The PDK used here is ASAP7 with modified .lib files: the timing, capacitance and power values were changed, while the .lef, .gds and wire RC files are unchanged. All results below are for the modified .lib, and differ from what the original PDK gives.

==> config.mk <==
export PLATFORM = asap7
export DESIGN_NAME = result_serializer
export DESIGN_NICKNAME = d
export VERILOG_FILES = /design/src/rtl/result_serializer.sv
export SDC_FILE = /design/constraint.sdc
export NUM_CORES = 1
export LEC_CHECK = 0
export ABC_AREA = 1
export ABC_CLOCK_PERIOD_IN_PS = 440
export BUFFER_PORTS_ARGS = -buffer_cell BUFx2_ASAP7_75t_R
export CAP_MARGIN = 20
export CORE_MARGIN = 1
export CORE_UTILIZATION = 50
export CORNER = TC
export CTS_CLUSTER_DIAMETER = 5
export DETAILED_ROUTE_END_ITERATION = 16
export PLACE_DENSITY = 0.73
export SETUP_SLACK_MARGIN = 2.0
export SYNTH_ARGS = -nofsm -noshare
export SYNTH_HDL_FRONTEND = slang
export SYNTH_SLANG_ARGS = --single-unit
export TC_NLDM_LIB_FILES = /design/modified/asap7sc7p5t_AO_RVT_TT_nldm_211120.lib /design/modified/asap7sc7p5t_INVBUF_RVT_TT_nldm_220122.lib /design/modified/asap7sc7p5t_OA_RVT_TT_nldm_211120.lib /design/modified/asap7sc7p5t_SIMPLE_RVT_TT_nldm_211120.lib /design/modified/asap7sc7p5t_SEQ_RVT_TT_nldm_220123.lib
==> constraint.sdc <==
# times in ps, capacitances in fF
create_clock -name clk -period 440 [get_ports clk]
set_input_delay 22 -clock clk [delete_from_list [all_inputs] [get_ports clk]]
set_output_delay 22 -clock clk [all_outputs]
set_load 1 [all_outputs]
==> src/rtl/result_serializer.sv <==
// result_serializer: streams an NxN result matrix (N clamped to 4) to a UART, one byte at a time, MSB first.
// Ports:
//   clk          system clock, rising edge
//   rst          asynchronous active-low reset
//   start        one-cycle frame request, honoured only when idle
//   matrix_size  matrix dimension N, sampled when start is accepted
//   rd_addr      result memory read address (row-major word index)
//   rd_data      result memory data, valid one cycle after rd_addr
//   tx_busy      UART busy, from the slower baud domain
//   tx_data      byte presented to the UART
//   tx_start     one-cycle transmit request
//   busy         high while a frame is in progress
//   done         one-cycle pulse at frame completion
module result_serializer #(
  parameter int WORD_W = 32,
  parameter int ADDR_W = 4
) (
  input  logic              clk,
  input  logic              rst,
  input  logic              start,
  input  logic [3:0]        matrix_size,
  output logic [ADDR_W-1:0] rd_addr,
  input  logic [WORD_W-1:0] rd_data,
  input  logic              tx_busy,
  output logic [7:0]        tx_data,
  output logic              tx_start,
  output logic              busy,
  output logic              done
);
  localparam int BYTES = WORD_W / 8;
  localparam int BW = BYTES > 1 ? $clog2(BYTES) : 1;
  localparam int MAXW = 2 ** ADDR_W;
  typedef enum logic [2:0] {IDLE, READ, LATCH, SEND, WAIT_ACK, WAIT_TXD, NEXT, FIN} state_t;
  state_t state, state_nx;
  logic [ADDR_W:0] idx, idx_inc, total, total_c;
  logic [BW-1:0] bcnt;
  logic [WORD_W-1:0] shift;
  logic [2:0] n_c;
  logic last_byte, last_word;
  // word count saturates at the memory depth so the index can never wrap
  always_comb begin
    n_c = matrix_size > 4'd4 ? 3'd4 : matrix_size[2:0];
    total_c = int'(n_c) * int'(n_c) > MAXW ? (ADDR_W+1)'(MAXW) : (ADDR_W+1)'(int'(n_c) * int'(n_c));
    idx_inc = idx + (ADDR_W+1)'(1);
    last_byte = bcnt == BW'(BYTES - 1);
    last_word = idx_inc == total;
    state_nx = state;
    case (state)
      IDLE:     state_nx = start ? (n_c == 3'd0 ? FIN : READ) : IDLE;
      READ:     state_nx = LATCH;
      LATCH:    state_nx = SEND;
      SEND:     state_nx = tx_busy ? SEND : WAIT_ACK;
      WAIT_ACK: state_nx = tx_busy ? WAIT_TXD : WAIT_ACK;
      WAIT_TXD: state_nx = tx_busy ? WAIT_TXD : (last_byte ? NEXT : SEND);
      NEXT:     state_nx = last_word ? FIN : READ;
      FIN:      state_nx = IDLE;
      default:  state_nx = IDLE;
    endcase
  end
  assign busy = state != IDLE;
  assign done = state == FIN;
  always_ff @(posedge clk or negedge rst) begin
    if (!rst) begin
      state <= IDLE;
      rd_addr <= '0;
      tx_data <= '0;
      tx_start <= 1'b0;
      idx <= '0;
      total <= '0;
      bcnt <= '0;
      shift <= '0;
    end else begin
      state <= state_nx;
      tx_start <= state == SEND && !tx_busy;
      if (state == IDLE && start) begin
        total <= total_c;
        idx <= '0;
        bcnt <= '0;
      end
      // address is loaded on entry so READ presents it and LATCH sees the data
      if (state_nx == READ) rd_addr <= state == IDLE ? '0 : idx_inc[ADDR_W-1:0];
      if (state == LATCH) shift <= rd_data;
      if (state == SEND && !tx_busy) tx_data <= shift[WORD_W-1 -: 8];
      if (state == WAIT_TXD && !tx_busy && !last_byte) begin
        shift <= shift << 8;
        bcnt <= bcnt + BW'(1);
      end
      if (state == NEXT) begin
        idx <= idx_inc;
        bcnt <= '0;
      end
    end
  end
endmodule

==> asap7_excerpts/config.mk <==
# Excerpt of asap7/config.mk
# A value set with ?= is a default, which the design's own settings replace.
export DONT_USE_CELLS          = *x1p*_ASAP7* *xp*_ASAP7*
export DONT_USE_CELLS          += SDF* ICG*
export IO_PLACER_H             ?= M4
export IO_PLACER_V             ?= M5
export PLACE_DENSITY ?= 0.60
export MIN_ROUTING_LAYER       ?= M2
export MIN_CLK_ROUTING_LAYER   ?= M4
export MAX_ROUTING_LAYER       ?= M7
==> asap7_excerpts/tech.lef <==
# Excerpt of asap7/lef/asap7_tech_1x_201209.lef
LAYER M2
  TYPE ROUTING ;
  DIRECTION HORIZONTAL ;
  WIDTH 0.018 ;
  PITCH 0.045 0.036 ;
END M2
LAYER M3
  TYPE ROUTING ;
  DIRECTION VERTICAL ;
  PITCH 0.036 ;
  WIDTH 0.018 ;
END M3
LAYER M4
  TYPE ROUTING ;
  DIRECTION HORIZONTAL ;
  PITCH 0.048 ;
  WIDTH 0.024 ;
END M4
LAYER M5
  TYPE ROUTING ;
  DIRECTION VERTICAL ;
  PITCH 0.048 ;
  WIDTH 0.024 ;
END M5
LAYER M6
  TYPE ROUTING ;
  DIRECTION HORIZONTAL ;
  PITCH 0.064 ;
  WIDTH 0.032 ;
END M6
LAYER M7
  TYPE ROUTING ;
  DIRECTION VERTICAL ;
  PITCH 0.064 ;
  WIDTH 0.032 ;
  TYPE ROUTING ;
  DIRECTION VERTICAL ;
END M7
# Excerpt of asap7/lef/asap7sc7p5t_28_R_1x_220121a.lef
SITE asap7sc7p5t
  CLASS CORE ;
  SIZE 0.054 BY 0.270 ;
END asap7sc7p5t
==> asap7_excerpts/setRC.tcl <==
# Excerpt of asap7/setRC.tcl
# Resistance in kohm and capacitance in fF, per um of wire. Final timing uses extracted values instead.
set_layer_rc -layer M2 -resistance 4.62311E-02 -capacitance 1.84542E-01
set_layer_rc -layer M3 -resistance 3.63251E-02 -capacitance 1.53955E-01
set_layer_rc -layer M4 -resistance 2.03083E-02 -capacitance 1.89434E-01
set_layer_rc -layer M5 -resistance 1.93005E-02 -capacitance 1.71593E-01
set_layer_rc -layer M6 -resistance 1.18619E-02 -capacitance 1.76146E-01
set_layer_rc -layer M7 -resistance 1.25311E-02 -capacitance 1.47030E-01
set_wire_rc -signal -resistance 3.23151E-02 -capacitance 1.73323E-01
set_wire_rc -clock -resistance 5.13971E-02 -capacitance 1.44549E-01
==> asap7_excerpts/modified/cells.lib <==
/* modified .lib (not the original values) */
/* Excerpt of the modified library that the flow read. It holds, for a selection of cell families,
   the type with the most total area after synthesis of the first run. Some cells of the worst setup
   path after layout of the first run are included. Some of that path's arcs have their delay table,
   with only the index points near the path's slews and loads. Of an arc's conditions, only those
   that set its delay on the path are kept. The other tables are samples, cut to their first index
   points. All files have the units and conditions of the first. Other cells, attributes and tables
   are omitted. */
/* /design/modified/asap7sc7p5t_AO_RVT_TT_nldm_211120.lib (modified) */
library (asap7sc7p5t_AO_RVT_TT_nldm_211120) {
  delay_model : table_lookup;
  capacitive_load_unit (1,ff);
  leakage_power_unit : "1pW";
  time_unit : "1ps";
  voltage_unit : "1V";
  nom_voltage : 0.7;
  lu_table_template (delay_template_7x7_x1) {
    variable_1 : input_net_transition;
    variable_2 : total_output_net_capacitance;
  }
  power_lut_template (power_template_7x7_x1) {
    variable_1 : input_transition_time;
    variable_2 : total_output_net_capacitance;
  }
  cell (AO221x1_ASAP7_75t_R) {
    area : 0.1458;
    leakage_power () {
      value : 89.3739;
    }
    pin (Y) {
      direction : output;
      function : "(A1 * A2) + (B1 * B2) + (C)";
      timing () {
        related_pin : "B2";
        timing_sense : positive_unate;
        timing_type : combinational;
        when : "(A1 * !A2 * B1 * !C)";
        cell_rise (delay_template_7x7_x1) {
          index_1 ("80, 160");
          index_2 ("0.72, 1.44, 2.88");
          values ( \
            "22.4342, 24.8743, 29.0127", \
            "27.8355, 30.4256, 34.6737" \
          );
        }
      }
      internal_power () {
        related_pin : "C";
        when : "(!A1 * !A2 * !B1 * !B2)";
        rise_power (power_template_7x7_x1) {
          index_1 ("5, 10");
          index_2 ("0.72, 1.44");
          values ( \
            "0.0802098, 0.0834349", \
            "0.0782826, 0.0813694" \
          );
        }
      }
    }
    pin (A1) {
      direction : input;
      capacitance : 0.462472;
    }
    pin (A2) {
      direction : input;
      capacitance : 0.428854;
    }
    pin (B1) {
      direction : input;
      capacitance : 0.507479;
    }
    pin (B2) {
      direction : input;
      capacitance : 0.475255;
    }
    pin (C) {
      direction : input;
      capacitance : 0.472025;
    }
  }
}
/* /design/modified/asap7sc7p5t_INVBUF_RVT_TT_nldm_220122.lib (modified) */
library (asap7sc7p5t_INVBUF_RVT_TT_nldm_211120) {
  lu_table_template (delay_template_7x7_x1) {
    variable_1 : input_net_transition;
    variable_2 : total_output_net_capacitance;
  }
  power_lut_template (power_template_7x7_x1) {
    variable_1 : input_transition_time;
    variable_2 : total_output_net_capacitance;
  }
  cell (BUFx2_ASAP7_75t_R) {
    area : 0.0729;
    leakage_power () {
      value : 94.1339;
    }
    pin (Y) {
      direction : output;
      function : "A";
      timing () {
        related_pin : "A";
        timing_sense : positive_unate;
        timing_type : combinational;
        cell_rise (delay_template_7x7_x1) {
          index_1 ("5, 10, 20");
          index_2 ("1.44, 2.88, 5.76");
          values ( \
            "15.9394, 19.0601, 24.6836", \
            "17.6125, 20.6677, 26.3942", \
            "20.6532, 23.729, 29.3276" \
          );
        }
      }
    }
    pin (A) {
      direction : input;
      capacitance : 0.577021;
    }
  }
  cell (INVx1_ASAP7_75t_R) {
    area : 0.04374;
    leakage_power () {
      value : 37.8575;
    }
    pin (Y) {
      direction : output;
      function : "!A";
      internal_power () {
        related_pin : "A";
        rise_power (power_template_7x7_x1) {
          index_1 ("5, 10");
          index_2 ("0.72, 1.44");
          values ( \
            "0.0826717, 0.0848348", \
            "0.0790412, 0.0810818" \
          );
        }
      }
    }
    pin (A) {
      direction : input;
      capacitance : 0.570334;
    }
  }
  cell (INVx3_ASAP7_75t_R) {
    area : 0.0729;
    pin (Y) {
      direction : output;
      function : "!A";
      timing () {
        related_pin : "A";
        timing_sense : negative_unate;
        timing_type : combinational;
        cell_fall (delay_template_7x7_x1) {
          index_1 ("40, 80");
          index_2 ("2.88, 5.76, 11.52");
          values ( \
            "16.2648, 22.3889, 31.5374", \
            "21.4198, 29.9386, 42.5881" \
          );
        }
      }
    }
    pin (A) {
      direction : input;
      capacitance : 1.62551;
    }
  }
}
/* /design/modified/asap7sc7p5t_OA_RVT_TT_nldm_211120.lib (modified) */
library (asap7sc7p5t_OA_RVT_TT_nldm_211120) {
  lu_table_template (delay_template_7x7_x1) {
    variable_1 : input_net_transition;
    variable_2 : total_output_net_capacitance;
  }
  cell (OAI22x1_ASAP7_75t_R) {
    area : 0.1458;
    leakage_power () {
      value : 109.085;
    }
    pin (Y) {
      direction : output;
      function : "(!A1 * !A2) + (!B1 * !B2)";
      timing () {
        related_pin : "A1";
        timing_sense : negative_unate;
        timing_type : combinational;
        cell_rise (delay_template_7x7_x1) {
          index_1 ("5, 10, 20");
          index_2 ("0.72, 1.44");
          values ( \
            "8.15604, 10.4909", \
            "9.13998, 11.4818", \
            "10.9436, 13.4993" \
          );
        }
      }
    }
    pin (A1) {
      direction : input;
      capacitance : 1.42346;
    }
    pin (A2) {
      direction : input;
      capacitance : 1.60691;
    }
    pin (B1) {
      direction : input;
      capacitance : 1.30173;
    }
    pin (B2) {
      direction : input;
      capacitance : 1.49198;
    }
  }
}
/* /design/modified/asap7sc7p5t_SIMPLE_RVT_TT_nldm_211120.lib (modified) */
library (asap7sc7p5t_SIMPLE_RVT_TT_nldm_211120) {
  lu_table_template (delay_template_7x7_x1) {
    variable_1 : input_net_transition;
    variable_2 : total_output_net_capacitance;
  }
  cell (AND2x2_ASAP7_75t_R) {
    area : 0.08748;
    pin (Y) {
      direction : output;
      function : "(A * B)";
      timing () {
        related_pin : "B";
        timing_sense : positive_unate;
        timing_type : combinational;
        cell_fall (delay_template_7x7_x1) {
          index_1 ("40, 80, 160");
          index_2 ("1.44, 2.88");
          values ( \
            "28.6743, 31.6491", \
            "37.1364, 40.3055", \
            "49.0153, 52.5585" \
          );
        }
      }
    }
    pin (A) {
      direction : input;
      capacitance : 0.546158;
    }
    pin (B) {
      direction : input;
      capacitance : 0.594744;
    }
  }
  cell (AND3x1_ASAP7_75t_R) {
    area : 0.08748;
    leakage_power () {
      value : 57.4332;
    }
    pin (Y) {
      direction : output;
      function : "(A * B * C)";
    }
    pin (A) {
      direction : input;
      capacitance : 0.666423;
    }
    pin (B) {
      direction : input;
      capacitance : 0.624907;
    }
    pin (C) {
      direction : input;
      capacitance : 0.624088;
    }
  }
  cell (NAND2x2_ASAP7_75t_R) {
    area : 0.1458;
    pin (Y) {
      direction : output;
      function : "(!A) + (!B)";
      timing () {
        related_pin : "B";
        timing_sense : negative_unate;
        timing_type : combinational;
        cell_rise (delay_template_7x7_x1) {
          index_1 ("20, 40");
          index_2 ("2.88, 5.76");
          values ( \
            "16.7501, 22.5734", \
            "22.4199, 29.7813" \
          );
        }
      }
    }
    pin (A) {
      direction : input;
      capacitance : 1.82595;
    }
    pin (B) {
      direction : input;
      capacitance : 1.93754;
    }
  }
  cell (NAND3x1_ASAP7_75t_R) {
    area : 0.16038;
    leakage_power () {
      value : 78.3806;
    }
    pin (Y) {
      direction : output;
      function : "(!A) + (!B) + (!C)";
    }
    pin (A) {
      direction : input;
      capacitance : 1.2289;
    }
    pin (B) {
      direction : input;
      capacitance : 1.19731;
    }
    pin (C) {
      direction : input;
      capacitance : 1.1476;
    }
  }
  cell (NOR2x1_ASAP7_75t_R) {
    area : 0.08748;
    leakage_power () {
      value : 68.1121;
    }
    pin (Y) {
      direction : output;
      function : "(!A * !B)";
      timing () {
        related_pin : "B";
        timing_sense : negative_unate;
        timing_type : combinational;
        cell_rise (delay_template_7x7_x1) {
          index_1 ("5, 10, 20, 40");
          index_2 ("5.76, 11.52, 23.04");
          values ( \
            "21.8753, 39.3632, 74.2699", \
            "23.0941, 40.6027, 75.5044", \
            "25.6594, 43.1104, 77.9111", \
            "30.7689, 48.2648, 83.0942" \
          );
        }
      }
    }
    pin (A) {
      direction : input;
      capacitance : 1.04141;
    }
    pin (B) {
      direction : input;
      capacitance : 1.05787;
    }
  }
  cell (OR2x2_ASAP7_75t_R) {
    area : 0.08748;
    leakage_power () {
      value : 75.093;
    }
    pin (Y) {
      direction : output;
      function : "(A) + (B)";
      timing () {
        related_pin : "A";
        timing_sense : positive_unate;
        timing_type : combinational;
        cell_rise (delay_template_7x7_x1) {
          index_1 ("5, 10, 20");
          index_2 ("1.44, 2.88");
          values ( \
            "17.5687, 20.7722", \
            "19.2439, 22.4625", \
            "22.4414, 25.6185" \
          );
        }
      }
    }
    pin (A) {
      direction : input;
      capacitance : 0.532053;
    }
    pin (B) {
      direction : input;
      capacitance : 0.546802;
    }
  }
  cell (TIEHIx1_ASAP7_75t_R) {
    area : 0.04374;
    leakage_power () {
      value : 0.666393;
    }
    pin (H) {
      direction : output;
      function : "1";
    }
  }
  cell (XOR2x2_ASAP7_75t_R) {
    area : 0.16038;
    leakage_power () {
      value : 208.187;
    }
    pin (Y) {
      direction : output;
      function : "(A * !B) + (!A * B)";
      timing () {
        related_pin : "A";
        timing_sense : positive_unate;
        timing_type : combinational;
        when : "!B";
        cell_rise (delay_template_7x7_x1) {
          index_1 ("5, 10");
          index_2 ("1.44, 2.88, 5.76");
          values ( \
            "17.6939, 20.6948, 25.8377", \
            "18.6205, 21.6193, 26.7621" \
          );
        }
      }
    }
    pin (A) {
      direction : input;
      capacitance : 1.06817;
    }
    pin (B) {
      direction : input;
      capacitance : 1.12756;
    }
  }
}
/* /design/modified/asap7sc7p5t_SEQ_RVT_TT_nldm_220123.lib (modified) */
library (asap7sc7p5t_SEQ_RVT_TT_nldm_220123) {
  lu_table_template (delay_template_7x7) {
    variable_1 : input_net_transition;
    variable_2 : total_output_net_capacitance;
  }
  power_lut_template (passive_power_template_7x1) {
    variable_1 : input_transition_time;
  }
  cell (DFFASRHQNx1_ASAP7_75t_R) {
    area : 0.37908;
    leakage_power () {
      value : 181.79;
    }
    pin (QN) {
      direction : output;
      function : "IQN";
      timing () {
        related_pin : "CLK";
        timing_sense : non_unate;
        timing_type : rising_edge;
        cell_rise (delay_template_7x7) {
          index_1 ("20, 40");
          index_2 ("2.88, 5.76");
          values ( \
            "47.6639, 57.254", \
            "51.4542, 61.0471" \
          );
        }
      }
    }
    pin (CLK) {
      direction : input;
      capacitance : 0.425867;
      internal_power () {
        when : "(!D * !RESETN * !SETN * !QN)";
        rise_power (passive_power_template_7x1) {
          index_1 ("5, 10, 20");
          values ( \
            "0.299056, 0.295801, 0.290335" \
          );
        }
      }
    }
    pin (D) {
      direction : input;
      capacitance : 0.516745;
    }
    pin (RESETN) {
      direction : input;
      capacitance : 0.680607;
    }
    pin (SETN) {
      direction : input;
      capacitance : 0.993094;
    }
    ff (IQN,IQNN) {
      clear : "!SETN";
      clocked_on : "CLK";
      next_state : "!D";
      preset : "!RESETN";
    }
  }
}
Results with the modified .lib:
Yosys cells after proc, flatten, opt, wreduce, memory -nomap -nowiden
Index checks and enable logic that the tools add are counted.

Magnitude comparators: 2. Bitwise operators: 0. Equality and inequality tests: 10. Reduce and logical (&&, ||, !) cells: 12. $add $sub $neg: 2. Muxes and demuxes: 18. Shifts and indexed selects: 0. Divide/modulo/power cells: 0. Multipliers: 1.

Operators with widths (number): 2-to-1 mux 32 bit (2); > comparator 32 x 6 -> 1 bit (second input constant) (1); case mux 3 bit (8 select lines) (1); 2-to-1 mux 3 bit (7); 2-to-1 mux 5 bit (3); equality test 3 bit (second input constant) (4); equality test 3 x 1 -> 1 bit (second input constant) (2); equality test 3 x 2 -> 1 bit (second input constant) (2); logical NOT 3 bit (2); multiplier 3 x 3 -> 6 bit (1); 2-to-1 mux 2 bit (3); nonzero test 3 bit (2); adder 5 x 1 -> 5 bit (second input constant) (1); equality test 5 bit (1); > comparator 4 x 3 -> 1 bit (second input constant) (1); logical AND 1 bit (4); 2-to-1 mux 4 bit (1); nonzero test 2 bit (2); adder 2 x 1 -> 2 bit (second input constant) (1); equality test 2 bit (second input constant) (1); logical NOT 1 bit (2); 2-to-1 mux 1 bit (1).

Bits in writable memories: 0. Output and inout bits: 15. Input port bits: 40. Memory bits (read-only): 0. Latch bits: 0. Word-level logic and storage cells: 53. Memories kept: 0. Register bits after elaboration: 60.

Logic depth before layout (Yosys ltp)
Gate-level depths: netlist of the first run.

Depth after elaboration: 7. Depth in mapped cells: 10. Gate-level depth less buffers: 9.

Worst setup path before layout of the first run
No wires, ideal clock.

Path type: reg2reg. Start: register state[0]. End: register tx_data[2]. Stages on the path, launching flop included: 7. Period minus slack after synthesis: 209.5 ps. Setup slack: 230.5 ps. Arrival time: 197.0 ps. Path through: DFFASRHQNx1 > INVx1 > AND3x1 > NAND2x2 > BUFx4f > NOR2x1 > AO21x1.

Longest elaborated chain between the ends: 2.

Ends and longest elaborated chain: from (decl) (RTL line 34) `state_t state, state_nx;`; from (signal assigned) (RTL line 73) `state <= state_nx;`; equality test 3 x 2 -> 1 bit (RTL line 83) `if (state == SEND && !tx_busy) tx_data <= shift[WORD_W-1 -: 8];`; logical AND 1 bit (RTL line 83); to (signal assigned) (RTL line 83); to (decl) (RTL line 25) `output logic [7:0] tx_data,`.

No other way between the ends. A chain may end at the register's enable or synchronous reset.

Worst setup path in the final report of the first run
Start: register state[2]. End: register shift[29].

Longest elaborated chain between the ends: 4. Elaborated cells between the ends (all ways): 6.

Ends and longest elaborated chain: equality test 3 bit (RTL line 84) `if (state == WAIT_TXD && !tx_busy && !last_byte) begin`; logical AND 1 bit (2 in series) (RTL line 84); 2-to-1 mux 32 bit / nonzero test 2 bit (equally long branches); to (signal assigned) (RTL line 82) `if (state == LATCH) shift <= rd_data;`; to (signal assigned) (RTL line 85) `shift <= shift << 8;`; to (decl) (RTL line 37) `logic [WORD_W-1:0] shift;`.

Several ways; a longest one is shown, not always the timed one.

Use of the excerpt's cells after synthesis of the first run
Instances and area: DFFASRHQNx1 (number 59, area of all instances 22.366 um^2); AO221x1 (number 24, area of all instances 3.499 um^2); INVx1 (number 70, area of all instances 3.062 um^2); AND3x1 (number 32, area of all instances 2.799 um^2); NOR2x1 (number 16, area of all instances 1.400 um^2); NAND3x1 (number 4, area of all instances 0.642 um^2); NAND2x2 (number 4, area of all instances 0.583 um^2); BUFx2 (number 7, area of all instances 0.510 um^2); XOR2x2 (number 2, area of all instances 0.321 um^2); INVx3 (number 4, area of all instances 0.292 um^2); OAI22x1 (number 2, area of all instances 0.292 um^2); AND2x2 (number 1, area of all instances 0.087 um^2); OR2x2 (number 1, area of all instances 0.087 um^2); TIEHIx1 (number 1, area of all instances 0.044 um^2); other types (17) (number 69, area of all instances 8.194 um^2); total (number 296, area of all instances 44.177 um^2).

Cell delays on the worst setup path of the routed design of the first run
With extracted wires. A load is pins plus wire; the timer also models wire resistance, so a delay can differ from the table's value at that load.

Path type: reg2reg. Launch clock arrival: 57.1 ps.

Arcs: DFFASRHQNx1 (pins CLK->QN, transitions rise->rise, wire delay to the input 0.0 ps, slew at the input 27.2 ps, fanout 6, output load 5.62 fF, arc delay 58.0 ps, output arrival 115.1 ps); INVx3 (pins A->Y, transitions rise->fall, wire delay to the input 0.2 ps, slew at the input 43.2 ps, fanout 4, output load 6.49 fF, arc delay 24.0 ps, output arrival 139.3 ps); NAND2x2 (pins B->Y, transitions fall->rise, wire delay to the input 0.5 ps, slew at the input 28.4 ps, fanout 3, output load 4.81 fF, arc delay 23.1 ps, output arrival 162.9 ps); NOR2x2 (pins B->Y, transitions rise->fall, wire delay to the input 0.7 ps, slew at the input 35.9 ps, fanout 26, output load 21.02 fF, arc delay 36.5 ps, output arrival 200.1 ps); AND2x2 (pins B->Y, transitions fall->fall, wire delay to the input 6.9 ps, slew at the input 72.5 ps, fanout 3, output load 2.32 fF, arc delay 37.4 ps, output arrival 244.4 ps); NOR2x1 (pins B->Y, transitions fall->rise, wire delay to the input 0.1 ps, slew at the input 15.4 ps, fanout 32, output load 19.30 fF, arc delay 63.0 ps, output arrival 307.6 ps); AO221x1 (pins B2->Y, transitions rise->rise, wire delay to the input 5.4 ps, slew at the input 142.3 ps, fanout 1, output load 0.77 fF, arc delay 26.8 ps, output arrival 339.8 ps).

Arrival time: 339.9 ps. Required time: 484.3 ps. Setup slack: 144.4 ps.

Results with the modified .lib:
==> results of run 1 <==
registers in the layout, summed over array words and instances (netlist names):
register	flops
shift	32
tx_data	8
idx	5
rd_addr	4
total	4
state	3
bcnt	2
tx_start	1
stage by stage:
stage	cells	power, W
after floorplan	354	0.0005407
after global placement	465	0.0005785
after detailed placement	465	0.0005848
after CTS	552	0.0006968
after global routing	552	0.0007225
final	552	0.0006954
cell families after synthesis:
group | Yosys count | synth area share
simple gates | 69 | 0.1627
compound gates | 78 | 0.2211
xor+xnor | 3 | 0.01089
other cells | 1 | 0.0009901
buf+inv | 86 | 0.09802
flops | 59 | 0.5063
per-layer routing:
layer | global-route usage | up-vias
M3 | 0.1712 | 235
M4 | 0.02651 | 41
M6 | 0 | 0
M1 | - | 1301
M5 | 0.04172 | 0
M2 | 0.1891 | 1787
M7 | 0 | -
cell usage after synthesis (all sizes together):
cell type | count | area share
INV | 74 | 0.076
DFFASRHQN | 59 | 0.51
AND3 | 32 | 0.063
AO221 | 24 | 0.079
NOR2 | 18 | 0.038
AOI21 | 17 | 0.045
AO21 | 16 | 0.032
BUF | 12 | 0.022
AO22 | 10 | 0.030
NAND2 | 8 | 0.021
NAND3 | 5 | 0.021
AOI211 | 4 | 0.016
AO32 | 3 | 0.0079
NOR3 | 2 | 0.010
OAI22 | 2 | 0.0066
XOR2 | 2 | 0.0073
AND2 | 1 | 0.0020
AND4 | 1 | 0.0026
OA211 | 1 | 0.0026
OAI21 | 1 | 0.0026
OR2 | 1 | 0.0020
OR3 | 1 | 0.0020
TIEHI | 1 | 0.00099
XNOR2 | 1 | 0.0036
how the worst max path moves through the flow:
stage / startpoint / to / slack, ps / cells after the start
6_report: state[2] / shift[29] / 144 / 6
5_1_grt: state[2] / shift[29] / 134 / 6
4_1_cts: state[2] / shift[22] / 154 / 6
3_5_place_dp: state[2] / shift[22] / 161 / 6
3_3_place_gp: state[2] / shift[28] / 166 / 6
2_1_floorplan: state[0] / tx_data[2] / 231 / 6
power groups by stage:
stage               Clock (W)  Sequential, W  Combinational, W
global route         0.000111       0.000322          0.000289
finish               0.000106       0.000318          0.000272
global placement            0       0.000322          0.000257
detailed placement          0       0.000323          0.000262
floorplan                   0       0.000316          0.000224
CTS                  0.000107       0.000318          0.000272
worst reg2reg max path: stages, from the launching register on:
cell and delay (ps):
DFFASRHQNx1 58, INVx3 24, NAND2x2 24, NOR2x2 37, AND2x2 44, NOR2x1 63
AO221x1 32
cell type report:
type	count	area, sq um	share of cell area
timing repair buffer	127	9.273	0.1579
multi-input combinational	150	17.44	0.2969
tap	68	1.983	0.03376
inverter	74	3.353	0.05710
tie	59	2.581	0.04394
clock inverter	2	0.1458	0.002483
sequential	59	22.37	0.3808
clock buffer	13	1.589	0.02706
==> results.md, run 1 <==
- Num ports: 55
- Buf/Inv on CP: 1
- Pins Over Slew Limit: 0
- Reg2reg start: state[2]
- Clk pwr share: 0.152
- Total negative slack: 0 ps
- DR vias: 3364
- Yosys cell types: 31
- CP arrival: 340 ps
- Finished layout cell area: 58.73 sq um
- DR WL M3: 411 um
- Clock Skew: 5.435 ps
- Total CTS buffers: 9
- Hold EP: shift[5]
- DRT M2 WL: 292 um
- Worst Path Max Fanout: 32
- Die Height: 11.40 um
- Area growth from synthesis to layout: 32.94%
- GP Congestion: 0.5554
- Reg2Reg Setup Slack: between 100 and 150 ps
- Congestion Overflow GR: 0
- Post-cts gate resize count: 0
- First-pass GRT wire length: 1425 um
- Hold_buf cts: just over 70
- Final wirelength: about 840 um
- WL per Instance: roughly 1.5 um
- Final ANT Viol Nets: 0
- Crit. End Element: flop
- Sink Count: 59
- Hold crit path type: input port to flop
- DR top layer: M5
- RSZ-0062 raised after global routing: no
- Later-pin clock latency in the skew report: 57 ps
- Internal Pwr Total: approximately 0.00043 W
- Via/cell ratio: 6.094
- M4 WL post-DR: 93 um
- Row count: 34
- Maxcap violations: 0
- Ratio of cells with drive above 1 in the final layout: 0.3326
- Crit path required time: between 400 and 500 ps
- Final Util: 0.6848
- Top Family by Delay on Critical Path: simple AND/OR/NAND/NOR gates
- Commonest non-fill, non-tap cell in the layout: BUFx2
- Crit path cell chain: INVx3 -> NAND2x2 -> NOR2x2 -> AND2x2 -> NOR2x1 -> AO221x1
- Final WS setup: 144.4 ps
- CTS H-tree lvls: 3
- TritonRoute pass-1 iters: 4
- Setup Viol. Count Final: 0
- Placement Setup Slack: 160.6 ps
- Worst VDD drop: between 0.003 and 0.004 V
- Final hold slack: 8.608 ps
- Critical Path Max Stage Delay: 63 ps
- Seq/Total Area, Yosys: 0.5063
- Layout Nets: 520
- Slowest cell on the critical path: NOR2x1
- Gr usage total: 0.08698
- Power per cell area: between 10000 and 15000 nW/um^2
- Tmin final: between 200 and 300 ps
- Comb power frac: 0.391
- F_max: roughly 3.4 GHz
- Slew @ Worst Pin: 231.9 ps
- Number of remaining DRC errors: 0
- Warnings from Yosys: 1
- CTS tree: built
- Clock transition at path regs: 29 ps
- Endpoints failing hold: 0
- Sw frac: 0.3883
- Number of I/O port buffers: 54
- Status: finished, final reports clean
- DP Wirelength: 558.3 um
- Worst R2R Path Depth: 6
- Clock Tree Buf Depth: 2
- Final Cycle Share: 0.6718
- Sequential share of power: 0.457
- Reg2reg end: shift[29]
- WS Path Type: flop to flop
- Core Region: approximately 86 sq um
- Commonest non-fill, non-tap cells in the layout: BUFx2, INVx1, DFFASRHQNx1, TIEHIx1, AND3x1
- Initial cell density of the core: 0.5151
- Filler cells: 441
- Area post-placement: between 50 and 60 sq um
- Post-CTS Setup Bufs: 0
- Hold Crit Start: rd_data[5]
- Yosys reg bits: approximately 60
- Max-slew headroom: 0.2752
- Largest net degree at the start of global routing: 60
- Psw: 0.0002700 W
- Synthesized area per cell: between 0.1 and 0.15 sq um
- Worst Hold Depth: 4
- Horiz. Die Dim: between 10 and 15 um
- Post-synthesis cell count: 296
- Initial drt markers: ~110
- Root Driver: BUFx2
- LEAKAGE: 25.18 nW
- # diodes: 0
- Vias in the first global route: 3244
- Worst Setup Start Kind: flop
- Full die area: 129.9 sq um
- Synthesized cell area: about 44 sq um
Power figures use the tool's default switching activity.
==> run 2, diff against run 1 <==
ABC_CLOCK_PERIOD_IN_PS = 240   (was 440)
PLACE_DENSITY = 0.76   (was 0.73)
clock period = 240 ps   (was 440 ps; I/O delays follow)
Results with the modified .lib:
==> run 2 against run 1 <==
  * Clock-buffer cell count decreased by 1
  * Core utilization increased by 2.4 points
  * Critical path depth increased by 2
  * Via count increased by 3.2%
  * Critical path type unchanged
==> results.md, run 2 (same netlist as run 1, synthesis figures left out) <==
- Die Height: roughly 11 um
- Filler cells: between 400 and 500
- Core Region: 85.76 sq um
- TritonRoute pass-1 iters: 4
- LEAKAGE: 26.68 nW
- Worst Setup SP: state[2]
- Top Family by Delay on Critical Path: buffers and inverters
- Crit. End Element: flop
- Slowest cell on the critical path: DFFASRHQNx1
- Number of remaining DRC errors: 0
- Total negative slack: 0 ps
- Worst VDD drop: 0.006015 V
- Worst Setup Start Kind: flop
- Hold Crit Start: matrix_size[2]
- DP Wirelength: approximately 560 um
- Final Cycle Share: 0.9716
- GP Congestion: 0.5905
- Horiz. Die Dim: roughly 11 um
- Setup Viol. Count Final: 0
- DR WL M3: 459 um
- Num ports: 55
- Buf/Inv on CP: 3
- WS Path Type: flop to flop
- First-pass GRT wire length: 1371 um
- Vias in the first global route: roughly 3200
- Power Total: 0.001277 W
- Commonest non-fill, non-tap cells in the layout: BUFx2, INVx1, DFFASRHQNx1, TIEHIx1, AND3x1
- Total CTS buffers: 9
- Final ANT Viol Nets: 0
- Tmin final: 233.2 ps
- Crit path required time: 285 ps
- Endpoints failing hold: 0
- Largest net degree at the start of global routing: 33
- Slew @ Worst Pin: 105.1 ps
- Maxcap violations: 0
- DRT M2 WL: 294 um
- CP arrival: approximately 280 ps
- Sink Count: 59
- Initial drt markers: between 70 and 80
- Initial cell density of the core: 0.5151
- Worst Path Max Fanout: 32
- Critical Path Max Stage Delay: 55 ps
- F_max: about 4.3 GHz
- Root Driver: BUFx2
- DR vias: 3472
- Via/cell ratio: a little under 6
- Layout Nets: between 500 and 600
- Status: finished, final reports clean
- Number of I/O port buffers: 54
- Pins Over Slew Limit: 0
- Ratio of cells with drive above 1 in the final layout: 0.3716
- Crit path cell chain: INVx3 -> NAND2x2 -> NOR2x2 -> AND2x2 -> NOR2x1 -> BUFx4f -> AO22x1 -> BUFx2
- Later-pin clock latency in the skew report: 57 ps
- Clock Tree Buf Depth: 2
- CTS tree: built
- Clock Skew: 5.115 ps
- RSZ-0062 raised after global routing: no
- Reg2reg start: state[2]
- Full die area: between 100 and 150 sq um
- Final wirelength: 903 um
- Hold crit path type: input port to flop
- Power per cell area: 21020 nW/um^2
- Congestion Overflow GR: 0
- Gr usage total: 0.08473
- Largest register FFs: 32
- Row count: 34
- CTS H-tree lvls: 3
- Area growth from synthesis to layout: 37.53%
- # diodes: 0
- Clock transition at path regs: 27 ps
- Max-slew headroom: 0.6716
- Regs by FF count: shift x32, tx_data x8, idx x5
- Largest reg by FF count: shift
- M4 WL post-DR: 103 um
- Commonest non-fill, non-tap cell in the layout: BUFx2
- WL per Instance: 1.552 um
-- run 2: changes by cell type in the layout (fill, tap and decap cells not counted) --
cell    before  now
BUFx24       1    0
BUFx2      135  160
BUFx6f       1    4
BUFx8        2    1
BUFx3        1    3
BUFx4f       0    1
INVx4        0    1
-- run 2: final timing paths --
path	to	slack, ps	cells after the start
setup / recovery	shift[2]	7	8
max in group asynchronous	tx_data[7]	185	4
setup reg to reg	shift[2]	7	8
hold / removal	total[4]	3	4
min in group asynchronous	shift[16]	6	4
hold reg to reg	bcnt[1]	41	1
-- run 2: cell type report --
| cell class | instances | area, sq um | area share |
|---|---|---|---|
| clock inverter | 3 | 0.2333 | 0.003840 |
| sequential | 59 | 22.37 | 0.3681 |
| tap | 68 | 1.983 | 0.03264 |
| clock buffer | 12 | 1.123 | 0.01848 |
| timing repair buffer | 157 | 11.68 | 0.1922 |
| tie | 59 | 2.581 | 0.04248 |
| multi-input combinational | 150 | 17.44 | 0.2870 |
| inverter | 74 | 3.353 | 0.05520 |
-- run 2: routing by layer --
metal / share of wire / global-route usage
M7: 0 / 0
M3: 0.51 / 0.1695
M4: 0.11 / 0.02395
M6: 0 / 0
M2: 0.33 / 0.1827
M5: 0.051 / 0.04073
-- run 2: worst register-to-register path, stage delays in order (launching register included) --
cell,delay [ps]
DFFASRHQNx1,55
INVx3,23
NAND2x2,23
NOR2x2,14
AND2x2,24
NOR2x1,10
BUFx4f,31
AO22x1,26
BUFx2,16
-- run 2: report_power, final --
group | leakage (nW) | switching, W | internal, W
clock network | 1.06 | 0.000104 | 0.0000582
logic | 19.5 | 0.000325 | 0.000208
registers | 6.13 | 0.0000778 | 0.000505
total | 26.7 | 0.000506 | 0.000771
-- run 2: through the flow --
stage / utilization / instances / area (sq um) / worst slack [ps] / hold WS, ps
5_1_grt: 0.7084 / 582 / 60.75 / 2.587 / 0.1102
4_1_cts: 0.6945 / 567 / 59.56 / 6.256 / 0.06906
3_3_place_gp: 0.6081 / 469 / 52.15 / 26.32 / 31.15
3_5_place_dp: 0.6081 / 469 / 52.15 / 23.62 / 31.34
2_1_floorplan: - / 354 / 46.71 / 30.51 / -2.391
6_report: 0.7084 / 582 / 60.75 / 6.826 / 3.226
-- run 2: repair_timing --
action                                  CTS  global route
resized for setup                         0             1
setup buffers                             0             1
hold buffers                             83            14
hold endpoints to repair                 64            14
endpoints found under the setup margin    0             6
==> run 3, diff against run 2 <==
ABC_AREA = unset   (was 1)
RECOVER_POWER = 50   (was unset)
SLEW_MARGIN = 20   (was unset)
Results with the modified .lib:
==> run 3 against run 2 <==
  * Wire length is 3.0% lower
  * Clock power about the same
  * Sequential share of layout area grew 0.51 points
  * Worst hold slack improved by 0.43 ps
  * First-iteration DRC count shrank 32%
  * Via count decreased by 2.9%
  * Combinational power grew 36%
  * Clock-buffer cell count is the same
  * Largest cell class unchanged
==> results.md, run 3 <==
- Status: finished, final reports clean
- Later-pin clock latency in the skew report: 57 ps
- Area of the multi-input gates: 16.96 sq um
- Initial cell density of the core: 0.5100
- # diodes: 0
- Setup Viol. Count Final: 0
- Total CTS buffers: 9
- Synth area leaders: DFFASRHQNx1, AO221x1, NOR2x1, INVx1, NAND2x1
- RSZ-0062 raised after global routing: no
- Worst Path Max Fanout: 6
- Post-synthesis cell count: around 290
- Filler cells: 412
- Largest area contributor in the netlist: DFFASRHQNx1
- Register area: 22.37 sq um
- Worst Hold Depth: 4
- Layout Nets: 544
- Slew @ Worst Pin: around 150 ps
- Congestion Overflow GR: 0
- Synthesized area per cell: 0.1517 sq um
- Full die area: 127.6 sq um
- Clock Tree Buf Depth: 2
- Area post-placement: 51.48 sq um
- Sink Count: 59
- Synth Flop Type: DFFASRHQNx1
- Largest reg by FF count: shift
- Ratio of cells with drive above 1 in the final layout: 0.4350
- CTS tree: built
- Commonest non-fill, non-tap cell in the layout: BUFx2
- Row count: 34
- Largest net degree at the start of global routing: 40
- Final ANT Viol Nets: 0
- Commonest non-fill, non-tap cells in the layout: BUFx2, DFFASRHQNx1, TIEHIx1, INVx1, NOR2x1
- Crit path required time: 288 ps
- Warnings from Yosys: 1
- Non-filler cells, final: approximately 580
- Endpoints failing hold: 0
- Clock transition at path regs: ~28 ps
- Root Driver: BUFx2
- Via/cell ratio: 5.856
- Final Cycle Share: 0.9580
- Number of I/O port buffers: 54
- Total negative slack: 0 ps
- F_max: ~4.3 GHz
- CP arrival: 278 ps
- Clock Skew: 5.465 ps
- Crit. End Element: flop
- Area growth from synthesis to layout: 38.62%
- Die Height: 11.30 um
- Tmin final: 229.9 ps
- Largest register FFs: 32
- Max-slew headroom: 0.5388
- Share of the synthesized area in the top cell type: 0.5174
- Worst R2R Path Depth: 7
- CTS H-tree lvls: 3
- Number of remaining DRC errors: 0
- Num ports: 55
- Pins Over Slew Limit: 0
- Final WS setup: 10.09 ps
- Worst VDD drop: approximately 0.0086 V
- Seq/Total Area, Yosys: 0.5174
- Final wirelength: just under 900 um
- TritonRoute pass-1 iters: 4
- Hold crit path type: input port to flop
- Maxcap violations: 0
- Final hold slack: 3.651 ps
- Regs by FF count: shift x32, tx_data x8, idx x5
- DP Wirelength: 564.7 um
- Reg2Reg Setup Slack: between 10 and 15 ps
- Most numerous cell in the Yosys netlist: DFFASRHQNx1
- Placed cell count: 464
- Yosys reg bits: 59
- Post-synth top cells: DFFASRHQNx1, INVx1, NOR2x1, AO221x1, NAND2x1
- Gr usage total: 0.08645
- Horiz. Die Dim: 11.30 um
- WS Path Type: flop to flop
- Yosys cell types: 31
- Power per cell area: 25270 nW/um^2
- Finished layout cell area: 59.92 sq um
- Placement Setup Slack: around 12 ps
- GP Congestion: 0.5608
- Worst Setup Start Kind: flop
- LEAKAGE: 26.82 nW
- First-pass GRT wire length: between 1000 and 1500 um
- DR vias: 3373
- Fraction of registers with async set/reset: 1.000
- WL per Instance: 1.521 um
- Core Region: 84.77 sq um
- Initial drt markers: 50
- Vias in the first global route: 3198
- Synthesized cell area: 43.23 sq um
[run 3: cell types whose count changed after synthesis, sizes merged, moves of 12 or more]
cell | previous run | this run
INV | 74 | 55
AOI21 | 17 | 1
AND3 | 32 | 10
NAND2 | 8 | 20
NOR2 | 18 | 32
OA21 | 0 | 12
[run 3: layout make-up]
cell class                      instances  share of cell area
Tap cell                               68             0.03309
Timing Repair Buffer                  164              0.2049
Tie cell                               59             0.04307
Multi-Input combinational cell        156              0.2830
Clock buffer                           12             0.01873
Clock inverter                          3            0.003893
Sequential cell                        59              0.3732
Inverter                               55             0.04015
[run 3: final timing paths]
kind	from	endpoint
min	rd_data[25]	shift[25]
min in group asynchronous	rst	total[2]
max reg2reg	state[2]	rd_addr[2]
min reg2reg	rd_addr[3]	rd_addr[3]
max	state[2]	rd_addr[2]
max in group asynchronous	rst	shift[28]
[run 3: power by group]
part	switching [W]	internal (W)	leakage, nW
logic	0.000383	0.000340	19.4
clock network	0.000102	0.0000582	1.06
registers	0.0000978	0.000534	6.34
[run 3: kinds of logic after synthesis]
kind of cell | count (synthesis) | synth area share
buffers and inverters | 69 | 0.08938
XOR/XNOR | 6 | 0.02260
flip-flops | 59 | 0.5174
other | 1 | 0.001012
AO/OA/AOI/OAI | 69 | 0.1983
AND/OR/NAND/NOR | 81 | 0.1713
[run 3: metrics by stage]
stage | power (W) | util
finish | 0.001515 | 0.7069
global route | 0.001577 | 0.7069
CTS | 0.001496 | 0.6938
detailed placement | 0.001290 | 0.6073
global placement | 0.001279 | 0.6073
floorplan | 0.001189 | -
[run 3: metal layers]
metal  share of wire  GRT usage  wire [um]
M7                 0          0          0
M6                 0          0          0
M5             0.042    0.03418         37
M4              0.11    0.02809        100
M3              0.52     0.1752        453
M2              0.32     0.1880        284
[run 3: critical path, stage by stage, from the launching register on]
cell and delay (ps):
DFFASRHQNx1 57, INVx1 30, BUFx3 24, NAND2x1 9, OA211x2 25, OR2x4 34, OR3x1 33, OAI21x1 7
[run 3: repair_timing]
action / CTS / global route
endpoints found under the setup margin: 0 / 1
hold buffers: 82 / 13
setup buffers: 0 / 2
gates resized for setup: 0 / 0
endpoints found under the hold margin: 55 / 13
